## config.mk

```make
export PLATFORM = asap7
export DESIGN_NAME = window_buffer_ctrl
export DESIGN_NICKNAME = d
export VERILOG_FILES = /design/src/rtl/window_buffer_ctrl.sv
export SDC_FILE = /design/constraint.sdc
export NUM_CORES = 1
export LEC_CHECK = 0
export ABC_CLOCK_PERIOD_IN_PS = 290
export BUFFER_PORTS_ARGS = -buffer_cell BUFx3_ASAP7_75t_R
export CAP_MARGIN = 40
export CORE_ASPECT_RATIO = 1.5
export CORE_MARGIN = 1
export CORE_UTILIZATION = 55
export CORNER = BC
export CTS_CLUSTER_DIAMETER = 8
export DETAILED_ROUTE_END_ITERATION = 12
export GPL_ROUTABILITY_DRIVEN = 0
export PLACE_DENSITY = 0.92
export SLEW_MARGIN = 20
export SYNTH_ARGS = -nofsm -noshare
export SYNTH_HDL_FRONTEND = slang
export SYNTH_SLANG_ARGS = --single-unit
```

## constraint.sdc

```tcl
# times in ps, capacitances in fF
create_clock -name i_clk -period 290 [get_ports i_clk]
set_input_delay 14.5 -clock i_clk [delete_from_list [all_inputs] [get_ports i_clk]]
set_output_delay 14.5 -clock i_clk [all_outputs]
set_load 5 [all_outputs]
```

## src/rtl/window_buffer_ctrl.sv

```systemverilog
// window_buffer_ctrl
// Sequences the two cascaded line FIFOs that feed a 3x3 window buffer.
// Line 0 delays the pixel stream by one row and line 1 delays line 0 by a
// further row. The block tracks the column/row position, issues FIFO
// strobes plus window shift/valid qualifiers, and drains both FIFOs once
// the last pixel of a frame is accepted.
//
// Optional build macro WINDOW_BUF_CTRL_STATS_EN adds a wrapping frame
// counter (o_frame_count) and a saturating per-frame stall counter
// (o_stall_cycles). With the macro undefined those ports do not exist.
module window_buffer_ctrl #(
  parameter int IMG_WIDTH  = 640,
  parameter int IMG_HEIGHT = 480
) (
  input  logic                          i_clk,
  input  logic                          i_reset_n,
  input  logic                          i_frame_start,
  input  logic                          i_pixel_valid,
  input  logic                          i_fifo0_full,
  input  logic                          i_fifo0_empty,
  input  logic                          i_fifo1_full,
  input  logic                          i_fifo1_empty,
  output logic                          o_fifo0_write,
  output logic                          o_fifo0_read,
  output logic                          o_fifo1_write,
  output logic                          o_fifo1_read,
  output logic                          o_shift,
  output logic                          o_window_valid,
  output logic [$clog2(IMG_WIDTH)-1:0]  o_col,
  output logic [$clog2(IMG_HEIGHT)-1:0] o_row,
  output logic                          o_busy,
  output logic                          o_frame_done,
`ifdef WINDOW_BUF_CTRL_STATS_EN
  output logic [15:0]                   o_frame_count,
  output logic [15:0]                   o_stall_cycles,
`endif
  output logic                          o_error
);

  localparam int CW = $clog2(IMG_WIDTH);
  localparam int RW = $clog2(IMG_HEIGHT);

  localparam logic [CW-1:0] COL_LAST = CW'(IMG_WIDTH - 1);
  localparam logic [RW-1:0] ROW_LAST = RW'(IMG_HEIGHT - 1);

  localparam logic [1:0] S_IDLE   = 2'd0;
  localparam logic [1:0] S_STREAM = 2'd1;
  localparam logic [1:0] S_FLUSH  = 2'd2;

  logic [1:0]    state_q, state_d;
  logic [CW-1:0] col_q, col_d;
  logic [RW-1:0] row_q, row_d;
  logic          error_q, error_d;
  logic          window_valid_q, window_valid_d;
  logic          frame_done_q, frame_done_d;

  logic          accept_s;
  logic          fifo0_write_s;
  logic          fifo0_read_s;
  logic          fifo1_write_s;
  logic          fifo1_read_s;

  // Next-state, counter and strobe decode for the three-state sequencer.
  always_comb begin
    state_d        = state_q;
    col_d          = col_q;
    row_d          = row_q;
    error_d        = error_q;
    window_valid_d = 1'b0;
    frame_done_d   = 1'b0;
    accept_s       = 1'b0;
    fifo0_write_s  = 1'b0;
    fifo0_read_s   = 1'b0;
    fifo1_write_s  = 1'b0;
    fifo1_read_s   = 1'b0;

    case (state_q)
      S_IDLE: begin
        // Pixels arriving while idle are ignored; only a start pulse matters.
        if (i_frame_start) begin
          state_d = S_STREAM;
          col_d   = '0;
          row_d   = '0;
          error_d = 1'b0;
        end else begin
          state_d = S_IDLE;
        end
      end

      S_STREAM: begin
        accept_s      = i_pixel_valid;
        fifo0_write_s = accept_s;
        // Line 0 starts emitting once a full row is stored in it.
        fifo0_read_s  = accept_s && (row_q >= RW'(1));
        fifo1_write_s = fifo0_read_s;
        fifo1_read_s  = accept_s && (row_q >= RW'(2));
        // Three rows and three columns seen => full neighbourhood next cycle.
        window_valid_d = accept_s && (row_q >= RW'(2)) && (col_q >= CW'(2));

        if (accept_s) begin
          if (col_q == COL_LAST) begin
            col_d = '0;
            if (row_q == ROW_LAST) begin
              row_d   = '0;
              state_d = S_FLUSH;
            end else begin
              row_d = row_q + RW'(1);
            end
          end else begin
            col_d = col_q + CW'(1);
          end
        end else begin
          col_d = col_q;
        end
      end

      S_FLUSH: begin
        // Drain whatever is left in each line FIFO; new pixels are ignored.
        fifo0_read_s = !i_fifo0_empty;
        fifo1_read_s = !i_fifo1_empty;
        if (i_fifo0_empty && i_fifo1_empty) begin
          state_d      = S_IDLE;
          frame_done_d = 1'b1;
        end else begin
          state_d = S_FLUSH;
        end
      end

      default: begin
        state_d = S_IDLE;
        col_d   = '0;
        row_d   = '0;
      end
    endcase

    // Writing into a full FIFO loses data: latch the condition until restart.
    if ((fifo0_write_s && i_fifo0_full) || (fifo1_write_s && i_fifo1_full)) begin
      error_d = 1'b1;
    end else begin
      error_d = error_d;
    end
  end

  // State, position counters and registered qualifiers.
  always_ff @(posedge i_clk or negedge i_reset_n) begin
    if (!i_reset_n) begin
      state_q        <= S_IDLE;
      col_q          <= '0;
      row_q          <= '0;
      error_q        <= 1'b0;
      window_valid_q <= 1'b0;
      frame_done_q   <= 1'b0;
    end else begin
      state_q        <= state_d;
      col_q          <= col_d;
      row_q          <= row_d;
      error_q        <= error_d;
      window_valid_q <= window_valid_d;
      frame_done_q   <= frame_done_d;
    end
  end

`ifdef WINDOW_BUF_CTRL_STATS_EN
  logic [15:0] frame_count_q, frame_count_d;
  logic [15:0] stall_cycles_q, stall_cycles_d;

  // Statistics next-state: wrapping frame count, saturating stall count.
  always_comb begin
    frame_count_d  = frame_count_q;
    stall_cycles_d = stall_cycles_q;
    if (frame_done_d) begin
      frame_count_d = frame_count_q + 16'd1;
    end else begin
      frame_count_d = frame_count_q;
    end
    if ((state_q == S_IDLE) && i_frame_start) begin
      stall_cycles_d = 16'd0;
    end else if ((state_q == S_STREAM) && !i_pixel_valid &&
                 (stall_cycles_q != 16'hFFFF)) begin
      stall_cycles_d = stall_cycles_q + 16'd1;
    end else begin
      stall_cycles_d = stall_cycles_q;
    end
  end

  // Statistics registers.
  always_ff @(posedge i_clk or negedge i_reset_n) begin
    if (!i_reset_n) begin
      frame_count_q  <= 16'd0;
      stall_cycles_q <= 16'd0;
    end else begin
      frame_count_q  <= frame_count_d;
      stall_cycles_q <= stall_cycles_d;
    end
  end

  assign o_frame_count  = frame_count_q;
  assign o_stall_cycles = stall_cycles_q;
`endif

  assign o_fifo0_write  = fifo0_write_s;
  assign o_fifo0_read   = fifo0_read_s;
  assign o_fifo1_write  = fifo1_write_s;
  assign o_fifo1_read   = fifo1_read_s;
  assign o_shift        = accept_s;
  assign o_window_valid = window_valid_q;
  assign o_col          = col_q;
  assign o_row          = row_q;
  assign o_busy         = (state_q != S_IDLE);
  assign o_frame_done   = frame_done_q;
  assign o_error        = error_q;

endmodule
```

==> results of run 1 <==
[tightest hold or removal path: stages]
cell	delay, ps
BUFx3_ASAP7_75t_R	10
AO222x2_ASAP7_75t_R	19
BUFx2_ASAP7_75t_R	13
[Yosys cell counts (all sizes together), types with 4 or more instances]
cell	count
AND3	9
DFFASRHQN	24
OR2	5
AND4	7
AO32	6
OR3	10
OAI21	6
NOR2	6
OA21	6
INV	32
AO21	20
NAND2	4
AND2	8
BUF	7
[state kept, by name, indices dropped and copies added, names as in the netlist]
name	cells
o_col	10
o_error	1
o_frame_done	1
o_row	9
o_window_valid	1
state_q	2
[routing by layer]
| metal | share of wire (%) | vias to the layer above | track usage (%) |
|---|---|---|---|
| M1 | - | 666 | - |
| M2 | 31 | 913 | 14.8 |
| M3 | 56 | 111 | 18.1 |
| M4 | 9.1 | 20 | 2.53 |
| M5 | 3.6 | 0 | 2.19 |
| M6 | 0 | 0 | 0 |
| M7 | 0 | - | 0 |
[area by class of cell]
cell class | count | area, sq um
clock buffer | 4 | 0.394
inverter | 32 | 1.40
timing repair buffer | 43 | 3.65
fill | 207 | 9.49
multi-input combinational | 101 | 9.96
sequential | 24 | 9.10
tie | 24 | 1.05
tap | 54 | 1.57
[timing repair]
item                                    4_1_cts  5_1_grt
hold endpoints to repair                     27        0
endpoints found under the setup margin        0        0
hold buffers                                  8        0
[power by group through the flow]
stage / Sequential, mW / Combinational, mW / Clock (mW)
finish: 0.141 / 0.135 / 0.0671
CTS: 0.141 / 0.136 / 0.0670
global placement: 0.143 / 0.132 / 0
floorplan: 0.133 / 0.109 / 0
detailed placement: 0.144 / 0.133 / 0
global route: 0.143 / 0.139 / 0.0699
[worst paths after layout]
path,from,slack [ps],cells after the start,to
hold / removal,i_fifo0_full,4,3,o_error
min in group asynchronous,i_reset_n,6,3,o_col[3]
setup reg to reg,o_col[1],58,5,o_col[9]
hold reg to reg,o_row[7],47,1,o_row[7]
setup / recovery,o_col[1],58,5,o_col[9]
max in group asynchronous,i_reset_n,264,3,o_error
[kinds of logic after synthesis]
logic type	count (synthesis)
AOI/OAI and AO/OA	45
buffers and inverters	39
DFF	24
xor gates and xnor gates	1
other	1
and+or+nand+nor	55
==> impl_metrics.env, run 1 <==
export IMPL_routed_length_per_instance_um=1.49
export IMPL_vdd_ir_drop_max_mv=6.89
export IMPL_post_route_util_pct=74.1
export IMPL_cts_root_to_sink_buffers=2
export IMPL_total_power_uw=343
export IMPL_global_route_overflow_total=0
export IMPL_yosys_top_cell_area_share_pct=42.9
export IMPL_floorplan_die_area_sq_um=67.9
export IMPL_critical_path_peak_fanout=13
export IMPL_setup_worst_path_start_class="register"
export IMPL_die_width_um=7.07
export IMPL_top_delay_family_on_crit_path="compound AO/OA/AOI/OAI gates"
export IMPL_finalInstanceArea_sq_um=27.1
export IMPL_post_synth_and_or_nand_nor_area_fraction_pct=24.0
export IMPL_async_reset_ff_share_pct=100
export IMPL_detail_route_antenna_nets=0
export IMPL_later_pin_clock_latency_in_the_skew_report_ps=36
export IMPL_clkSinkCount=24
export IMPL_final_net_count=237
export IMPL_syn_instance_count=165
export IMPL_yosys_register_bits=24
export IMPL_grt_pass1_vias=1671
export IMPL_placement_setup_worst_slack_ps=63.8
export IMPL_design_core_area_sq_um=36.6
export IMPL_die_h_um=9.60
export IMPL_final_setup_viol_count=0
export IMPL_postCtsSetupRepairBufs=0
export IMPL_power_internal_uw=205
export IMPL_starting_density_of_the_core_pct=57.9
export IMPL_max_freq_mhz=4310
export IMPL_area_growth_syn_to_layout_pct=27.9
export IMPL_slew_headroom_pct=74.9
export IMPL_post_route_cells_drive_above_1_share_pct=30.7
export IMPL_netlist_top_cells_area="DFFASRHQNx1_ASAP7_75t_R, AO21x1_ASAP7_75t_R, INVx1_ASAP7_75t_R, OR3x1_ASAP7_75t_R, AND3x1_ASAP7_75t_R"
export IMPL_final_common_cell="BUFx3_ASAP7_75t_R"
export IMPL_cts_repair_resized=0
export IMPL_io_pin_count=36
export IMPL_required_ps=324
export IMPL_combinational_family_with_the_most_area_after_synthesis="simple AND/OR/NAND/NOR gates"
export IMPL_powerDensity_nw_per_um2=12600
export IMPL_timing_final_crit_share_pct=80.0
export IMPL_finalHoldViolCount=0
export IMPL_cap_violations=0
export IMPL_setup_tns_final_ps=0
export IMPL_detail_route_vias_per_cell=6.06
export IMPL_clkSlewWorstSetupHoldPaths_ps=30
export IMPL_critPathKind="register to register"
export IMPL_grt_setup_unrepaired="false"
export IMPL_worst_ep_arrival_time_ps=266
export IMPL_tritoncts_clock_tree="built"
export IMPL_dpl_cell_area_sq_um=26.1
export IMPL_synth_main_ff_cell="DFFASRHQNx1_ASAP7_75t_R"
export IMPL_placedCellCount=270
export IMPL_gr_usage_all_layers_pct=7.81
export IMPL_hp_class="input port to register"
export IMPL_drt_m2_wl_um=131
export IMPL_crit_top_cell="OR4x1_ASAP7_75t_R"
export IMPL_worst_pin_slew_ps=80.4
export IMPL_grt_first_pass_wirelength_um=694
export IMPL_cts_max_level=1
export IMPL_iter_0_drt_violations=47
export IMPL_m4RoutedLength_um=38
export IMPL_net_switching_power_uw=138
export IMPL_syn_area_sq_um=21.2
export IMPL_worst_slack_ps=57.9
export IMPL_cts_root_buf="BUFx2_ASAP7_75t_R"
export IMPL_rows=27
export IMPL_power_frac_comb_pct=39.3
export IMPL_power_clock_fraction_pct=19.6
export IMPL_numPortBuffers=35
export IMPL_dp_hpwl_um=328
export IMPL_post_synth_fa_ha_maj_area_fraction_pct=0
export IMPL_synth_compound_area_share_pct=22.2
export IMPL_post_route_min_period_ps=232
export IMPL_synth_seq_area_share_pct=42.9
export IMPL_yosysTopAreaCell="DFFASRHQNx1_ASAP7_75t_R"
export IMPL_number_of_antenna_diodes=0
export IMPL_final_hold_worst_slack_ps=4.48
export IMPL_clock_skew_ps=3.68
export IMPL_post_route_drc_count=0
export IMPL_static_leakage_power_nw=14.4
export IMPL_path_cells="OR4x1 > OR4x1 > AO32x2 > OA211x2 > AO21x1"
export IMPL_instances_no_fill=282
export IMPL_critical_path_s_slowest_cell="DFFASRHQNx1_ASAP7_75t_R"
export IMPL_setup_worst_path_end_class="register"
export IMPL_synth_xor_xnor_area_share_pct=0.757
export IMPL_synth_unique_cells=28
export IMPL_status="finished, final reports clean"
export IMPL_dr_wl_m3_um=233
export IMPL_synthesis_area_per_instance_sq_um=0.128
export IMPL_sequentialPowerShare_pct=41.1
export IMPL_layout_common_cells="BUFx3_ASAP7_75t_R, INVx1_ASAP7_75t_R, DFFASRHQNx1_ASAP7_75t_R, TIEHIx1_ASAP7_75t_R, AO21x1_ASAP7_75t_R"
export IMPL_pin_count_of_the_biggest_net_entering_global_routing=25
export IMPL_max_stage_delay_ps=64
export IMPL_netSwitchingFraction_pct=40.3
export IMPL_numCtsBuffers=3
export IMPL_path_buf_inv=0
export IMPL_maxSlewViolCount=0
export IMPL_wl_um=419
export IMPL_yosysWarningCount=1
export IMPL_dr_vias=1710
export IMPL_detailedRoute_firstPassIterationCount=3
(Power assumes the default switching activity.)
==> run 2: changes to the inputs <==
--- a/config.mk
+++ b/config.mk
@@ -5,7 +5,7 @@
 export SDC_FILE = /design/constraint.sdc
 export NUM_CORES = 1
 export LEC_CHECK = 0
-export ABC_CLOCK_PERIOD_IN_PS = 290
+export ABC_CLOCK_PERIOD_IN_PS = 235
 export BUFFER_PORTS_ARGS = -buffer_cell BUFx3_ASAP7_75t_R
 export CAP_MARGIN = 40
 export CORE_ASPECT_RATIO = 1.5
==> constraint.sdc (replaced) <==
# times in ps, capacitances in fF
create_clock -name i_clk -period 235 [get_ports i_clk]
set_input_delay 11.75 -clock i_clk [delete_from_list [all_inputs] [get_ports i_clk]]
set_output_delay 11.75 -clock i_clk [all_outputs]
set_load 5 [all_outputs]
==> run 2 against run 1 <==
Net effect: critical path depth is the same; utilization increased by 0.96 points; clock power fell by 6.7%; count of clock-buffer cells in the layout fell by 1; sequential power increased by 9.9%; first-iteration DRC count rose by 6.4%; critical endpoint is now o_fifo1_write.
==> impl_metrics.env, run 2 (synthesis gave the netlist of run 1 again) <==
export IMPL_clkSinkCount=24
export IMPL_status="finished, final reports clean"
export IMPL_numCtsBuffers=3
export IMPL_worst_r2r_endpoint="o_col[9]"
export IMPL_cap_violations=0
export IMPL_largest_register_ffs=10
export IMPL_cts_root_buf="BUFx2_ASAP7_75t_R"
export IMPL_routed_length_per_instance_um=1.55
export IMPL_iter_0_drt_violations=50
export IMPL_layout_common_cells="BUFx3_ASAP7_75t_R, INVx1_ASAP7_75t_R, DFFASRHQNx1_ASAP7_75t_R, TIEHIx1_ASAP7_75t_R, AO21x1_ASAP7_75t_R"
export IMPL_dr_vias=1766
export IMPL_wl_um=444
export IMPL_floorplan_die_area_sq_um=67.9
export IMPL_finalHoldViolCount=0
export IMPL_number_of_antenna_diodes=0
export IMPL_detail_route_vias_per_cell=6.15
export IMPL_global_route_overflow_total=0
export IMPL_hp_start="i_fifo0_full"
export IMPL_detail_route_antenna_nets=0
export IMPL_critical_path_s_slowest_cell="DFFASRHQNx1_ASAP7_75t_R"
export IMPL_power_clock_fraction_pct=14.9
export IMPL_post_route_cells_drive_above_1_share_pct=32.2
export IMPL_area_growth_syn_to_layout_pct=29.6
export IMPL_worst_pin_slew_ps=81.6
export IMPL_final_setup_viol_count=0
export IMPL_max_freq_mhz=4570
export IMPL_cts_root_to_sink_buffers=2
export IMPL_grt_pass1_vias=1625
export IMPL_hp_class="input port to register"
export IMPL_gr_usage_all_layers_pct=8.09
export IMPL_rows=27
export IMPL_slew_headroom_pct=74.5
export IMPL_placement_setup_worst_slack_ps=19.5
export IMPL_die_h_um=9.60
export IMPL_total_power_uw=421
export IMPL_hold_path_endpoint="o_error"
export IMPL_post_route_drc_count=0
export IMPL_tritoncts_clock_tree="built"
export IMPL_vdd_ir_drop_max_mv=6.33
export IMPL_sequentialPowerShare_pct=36.8
export IMPL_top_delay_family_on_crit_path="flip-flops"
export IMPL_grt_setup_unrepaired="false"
export IMPL_critPathKind="register to primary output"
export IMPL_pin_count_of_the_biggest_net_entering_global_routing=25
export IMPL_final_net_count=243
export IMPL_r2r_setup_slack_ps=17
export IMPL_timing_final_crit_share_pct=93.1
export IMPL_dpl_cell_area_sq_um=26.7
export IMPL_numPortBuffers=35
export IMPL_power_internal_uw=248
export IMPL_grt_first_pass_wirelength_um=705
export IMPL_worst_slack_ps=16.3
export IMPL_cp_depth=5
export IMPL_post_route_util_pct=75.0
export IMPL_setup_worst_path_end_class="primary output"
export IMPL_max_stage_delay_ps=61
export IMPL_crit_top_cell="INVx1_ASAP7_75t_R"
export IMPL_cts_max_level=1
export IMPL_dp_hpwl_um=347
export IMPL_final_common_cell="BUFx3_ASAP7_75t_R"
export IMPL_setup_worst_path_start_class="register"
export IMPL_power_frac_comb_pct=48.3
export IMPL_detailedRoute_firstPassIterationCount=4
export IMPL_maxSlewViolCount=0
export IMPL_critical_path_peak_fanout=7
export IMPL_later_pin_clock_latency_in_the_skew_report_ps=36
export IMPL_design_core_area_sq_um=36.6
export IMPL_powerDensity_nw_per_um2=15300
export IMPL_static_leakage_power_nw=14.9
export IMPL_netSwitchingFraction_pct=41.2
export IMPL_die_width_um=7.07
export IMPL_io_pin_count=36
export IMPL_startpoint_of_the_lowest_slack_register_to_register_path="o_col[2]"
export IMPL_path_cells="INVx1 > OR3x1 > AO21x1 > INVx1 > BUFx3"
export IMPL_holdPathStages=3
export IMPL_net_switching_power_uw=174
export IMPL_postCtsSetupRepairBufs=0
export IMPL_clkSlewWorstSetupHoldPaths_ps=29
export IMPL_post_route_min_period_ps=219
export IMPL_required_ps=223
export IMPL_clock_skew_ps=2.82
export IMPL_path_buf_inv=3
export IMPL_setup_tns_final_ps=0
export IMPL_finalInstanceArea_sq_um=27.5
export IMPL_starting_density_of_the_core_pct=57.9
export IMPL_rr_worst_depth=5
export IMPL_worst_ep_arrival_time_ps=207
run 2: cell count changes in the layout (fill, tap and decap cells not counted), sizes merged:
cell / before / now
BUF: 47 / 52
run 2: per-layer routing:
metal	global-route usage [%]	wire length [um]	up-vias	part of all wire, %
M1	-	-	677	-
M2	14.7	132	951	30
M3	19.0	250	114	56
M4	2.46	42	24	9.5
M5	2.76	18	0	4.1
M6	0	0	0	0
M7	0	0	-	0
run 2: worst max-delay path by stage:
stage               start             to  slack (ps)
2_1_floorplan    o_col[1]       o_row[7]          20
3_3_place_gp     o_col[2]       o_col[9]          22
3_5_place_dp     o_col[2]       o_col[9]          19
4_1_cts        state_q[1]  o_fifo0_write          17
5_1_grt        state_q[1]  o_fifo1_write          10
6_report       state_q[1]  o_fifo1_write          16
run 2: stage by stage:
| stage | instances | hold WS, ps |
|---|---|---|
| 5_1_grt | 287 | 1.15 |
| 3_5_place_dp | 276 | 17.2 |
| 4_1_cts | 287 | 2.72 |
| 6_report | 287 | 2.50 |
| 3_3_place_gp | 276 | 17.2 |
| 2_1_floorplan | 188 | -5.15 |
run 2: worst reg2reg max path, stage delays in order, from the launching register on:
cell	delay, ps
DFFASRHQNx1_ASAP7_75t_R	55
OR4x1_ASAP7_75t_R	38
OR4x1_ASAP7_75t_R	33
AO32x2_ASAP7_75t_R	42
OA211x2_ASAP7_75t_R	34
AO21x1_ASAP7_75t_R	16
run 2: final cells by class:
type,instances,area (sq um)
Fill cell,215,9.14
Multi-Input combinational cell,101,9.96
Tap cell,54,1.57
Inverter,32,1.40
Timing Repair Buffer,49,4.17
Clock buffer,3,0.219
Tie cell,24,1.05
Sequential cell,24,9.10
run 2: power by group through the flow:
stage | registers (mW) | clock network (mW) | logic [mW]
6_report | 0.155 | 0.0626 | 0.204
5_1_grt | 0.157 | 0.0676 | 0.210
4_1_cts | 0.155 | 0.0622 | 0.204
3_5_place_dp | 0.159 | 0 | 0.202
3_3_place_gp | 0.158 | 0 | 0.200
2_1_floorplan | 0.165 | 0 | 0.135
run 2: repair_timing:
item,CTS,global route
hold buffers,8,0
setup endpoints to repair,0,0
gates resized for setup,0,0
hold endpoints to repair,27,0
==> run 3: changes to the inputs <==
--- a/config.mk
+++ b/config.mk
@@ -15,7 +15,7 @@
 export CTS_CLUSTER_DIAMETER = 8
 export DETAILED_ROUTE_END_ITERATION = 12
 export GPL_ROUTABILITY_DRIVEN = 0
-export PLACE_DENSITY = 0.92
+export PLACE_DENSITY = 0.81
 export SLEW_MARGIN = 20
 export SYNTH_ARGS = -nofsm -noshare
 export SYNTH_HDL_FRONTEND = slang
==> run 3 against run 2 <==
Net effect: final cell count unchanged; maximum frequency is 1.3% higher; utilization is the same; first-iteration DRC count shrank 24%; clock power decreased by 2%; global-route usage is 0.36 points higher; total power down 0.64%; sequential share of layout area unchanged; non-clock buffer count unchanged; flip-flop and latch count unchanged.
==> impl_metrics.env, run 3 (synthesis gave the netlist of run 1 again) <==
export IMPL_netSwitchingFraction_pct=40.8
export IMPL_gr_usage_all_layers_pct=8.45
export IMPL_clkSlewWorstSetupHoldPaths_ps=28
export IMPL_cts_repair_resized=0
export IMPL_final_net_count=243
export IMPL_power_frac_comb_pct=48.0
export IMPL_cts_max_level=1
export IMPL_detailedRoute_firstPassIterationCount=3
export IMPL_setup_worst_path_start_class="register"
export IMPL_cap_violations=0
export IMPL_critical_path_s_slowest_cell="DFFASRHQNx1_ASAP7_75t_R"
export IMPL_numPortBuffers=35
export IMPL_maxSlewViolCount=0
export IMPL_io_pin_count=36
export IMPL_crit_top_cell="OR4x1_ASAP7_75t_R"
export IMPL_vdd_ir_drop_max_mv=8.71
export IMPL_power_internal_uw=248
export IMPL_path_cells="OR4x1 > OR4x1 > AO32x2 > OA211x2 > AO21x1"
export IMPL_detail_route_vias_per_cell=5.98
export IMPL_pin_count_of_the_biggest_net_entering_global_routing=25
export IMPL_number_of_antenna_diodes=0
export IMPL_max_freq_mhz=4630
export IMPL_grt_pass1_vias=1720
export IMPL_top_delay_family_on_crit_path="compound AO/OA/AOI/OAI gates"
export IMPL_post_route_cells_drive_above_1_share_pct=32.2
export IMPL_startpoint_of_the_lowest_slack_register_to_register_path="o_col[3]"
export IMPL_postCtsSetupRepairBufs=0
export IMPL_path_buf_inv=0
export IMPL_final_setup_viol_count=0
export IMPL_critical_path_peak_fanout=13
export IMPL_total_power_uw=419
export IMPL_design_core_area_sq_um=36.6
export IMPL_cts_root_to_sink_buffers=2
export IMPL_iter_0_drt_violations=38
export IMPL_layout_common_cells="BUFx3_ASAP7_75t_R, INVx1_ASAP7_75t_R, DFFASRHQNx1_ASAP7_75t_R, TIEHIx1_ASAP7_75t_R, AO21x1_ASAP7_75t_R"
export IMPL_final_common_cell="BUFx3_ASAP7_75t_R"
export IMPL_cp_startpoint="o_col[3]"
export IMPL_critPathKind="register to register"
export IMPL_setup_worst_path_end_class="register"
export IMPL_worst_ep_arrival_time_ps=252
export IMPL_dp_hpwl_um=357
export IMPL_rows=27
export IMPL_max_stage_delay_ps=53
export IMPL_status="finished, final reports clean"
export IMPL_largest_register_ffs=10
export IMPL_static_leakage_power_nw=14.9
export IMPL_powerDensity_nw_per_um2=15200
export IMPL_post_route_drc_count=0
export IMPL_slew_headroom_pct=74.9
export IMPL_numCtsBuffers=3
export IMPL_finalHoldViolCount=0
export IMPL_later_pin_clock_latency_in_the_skew_report_ps=36
export IMPL_sequentialPowerShare_pct=37.4
export IMPL_tritoncts_clock_tree="built"
export IMPL_timing_final_crit_share_pct=91.9
export IMPL_starting_density_of_the_core_pct=57.9
export IMPL_wl_um=453
export IMPL_net_switching_power_uw=171
export IMPL_num_fill_cells=209
export IMPL_routed_length_per_instance_um=1.58
export IMPL_required_ps=271
export IMPL_area_growth_syn_to_layout_pct=29.6
export IMPL_r2r_setup_slack_ps=19
export IMPL_rr_worst_depth=5
export IMPL_die_h_um=9.60
export IMPL_grt_setup_unrepaired="false"
export IMPL_die_width_um=7.07
export IMPL_worst_r2r_endpoint="o_col[9]"
export IMPL_dr_vias=1715
export IMPL_global_route_overflow_total=0
export IMPL_setup_tns_final_ps=0
export IMPL_grt_first_pass_wirelength_um=742
export IMPL_post_route_min_period_ps=216
export IMPL_worst_pin_slew_ps=80.2
export IMPL_detail_route_antenna_nets=0
export IMPL_floorplan_die_area_sq_um=67.9
export IMPL_cts_root_buf="BUFx2_ASAP7_75t_R"
export IMPL_hp_class="input port to async pin"
export IMPL_clock_skew_ps=3.39
export IMPL_clkSinkCount=24
export IMPL_power_clock_fraction_pct=14.6
-- run 3: cell counts in the layout (fill, tap and decap cells not counted) --
Identical to the previous run, type by type.
-- run 3: cell type report --
cell class / instances / area, sq um / share of cell area [%]
timing repair buffer: 49 / 4.17 / 15.2
tie: 24 / 1.05 / 3.82
tap: 54 / 1.57 / 5.73
sequential: 24 / 9.10 / 33.1
clock buffer: 3 / 0.219 / 0.796
multi-input combinational: 101 / 9.96 / 36.3
inverter: 32 / 1.40 / 5.10
-- run 3: power by group through the flow --
stage / Combinational [mW] / Sequential [mW] / Clock, mW
3_5_place_dp: 0.199 / 0.160 / 0
2_1_floorplan: 0.135 / 0.165 / 0
3_3_place_gp: 0.198 / 0.160 / 0
5_1_grt: 0.208 / 0.158 / 0.0647
6_report: 0.201 / 0.156 / 0.0612
4_1_cts: 0.202 / 0.157 / 0.0615
-- run 3: worst max path at each step --
stage / cells past startpoint / end
after CTS: 5 / o_col[9]
after global placement: 5 / o_col[9]
final: 5 / o_col[9]
after global routing: 5 / o_fifo1_write
after detailed placement: 5 / o_col[9]
after floorplan: 7 / o_row[7]
-- run 3: timing repair --
item | in CTS | in global routing
hold buffers | 8 | 0
endpoints found under the hold margin | 27 | 0
setup endpoints to repair | 0 | 0
-- run 3: worst min-delay path, cell delays in order --
cell,delay (ps)
BUFx2_ASAP7_75t_R,10
BUFx3_ASAP7_75t_R,11
BUFx2_ASAP7_75t_R,35
-- run 3: metrics by stage --
step           util, %  cells  instance area, sq um  setup WS [ps]  hold slack (ps)
6_report          75.0    287                  27.5           19.0             2.04
5_1_grt           75.0    287                  27.5           11.8             2.31
2_1_floorplan        -    188                  22.2           19.7            -5.15
4_1_cts           75.0    287                  27.5           19.6             3.47
3_5_place_dp      72.8    276                  26.7           20.8             17.2
3_3_place_gp      72.8    276                  26.7           24.3             17.5
-- run 3: per-layer routing --
layer | wire length, um | up-vias | GRT usage (%) | part of all wire [%]
M2 | 139 | 906 | 15.1 | 31
M7 | 0 | - | 0 | 0
M5 | 22 | 0 | 3.01 | 4.9
M1 | - | 677 | - | -
M4 | 32 | 25 | 1.85 | 7.1
M6 | 0 | 0 | 0 | 0
M3 | 258 | 107 | 20.5 | 57
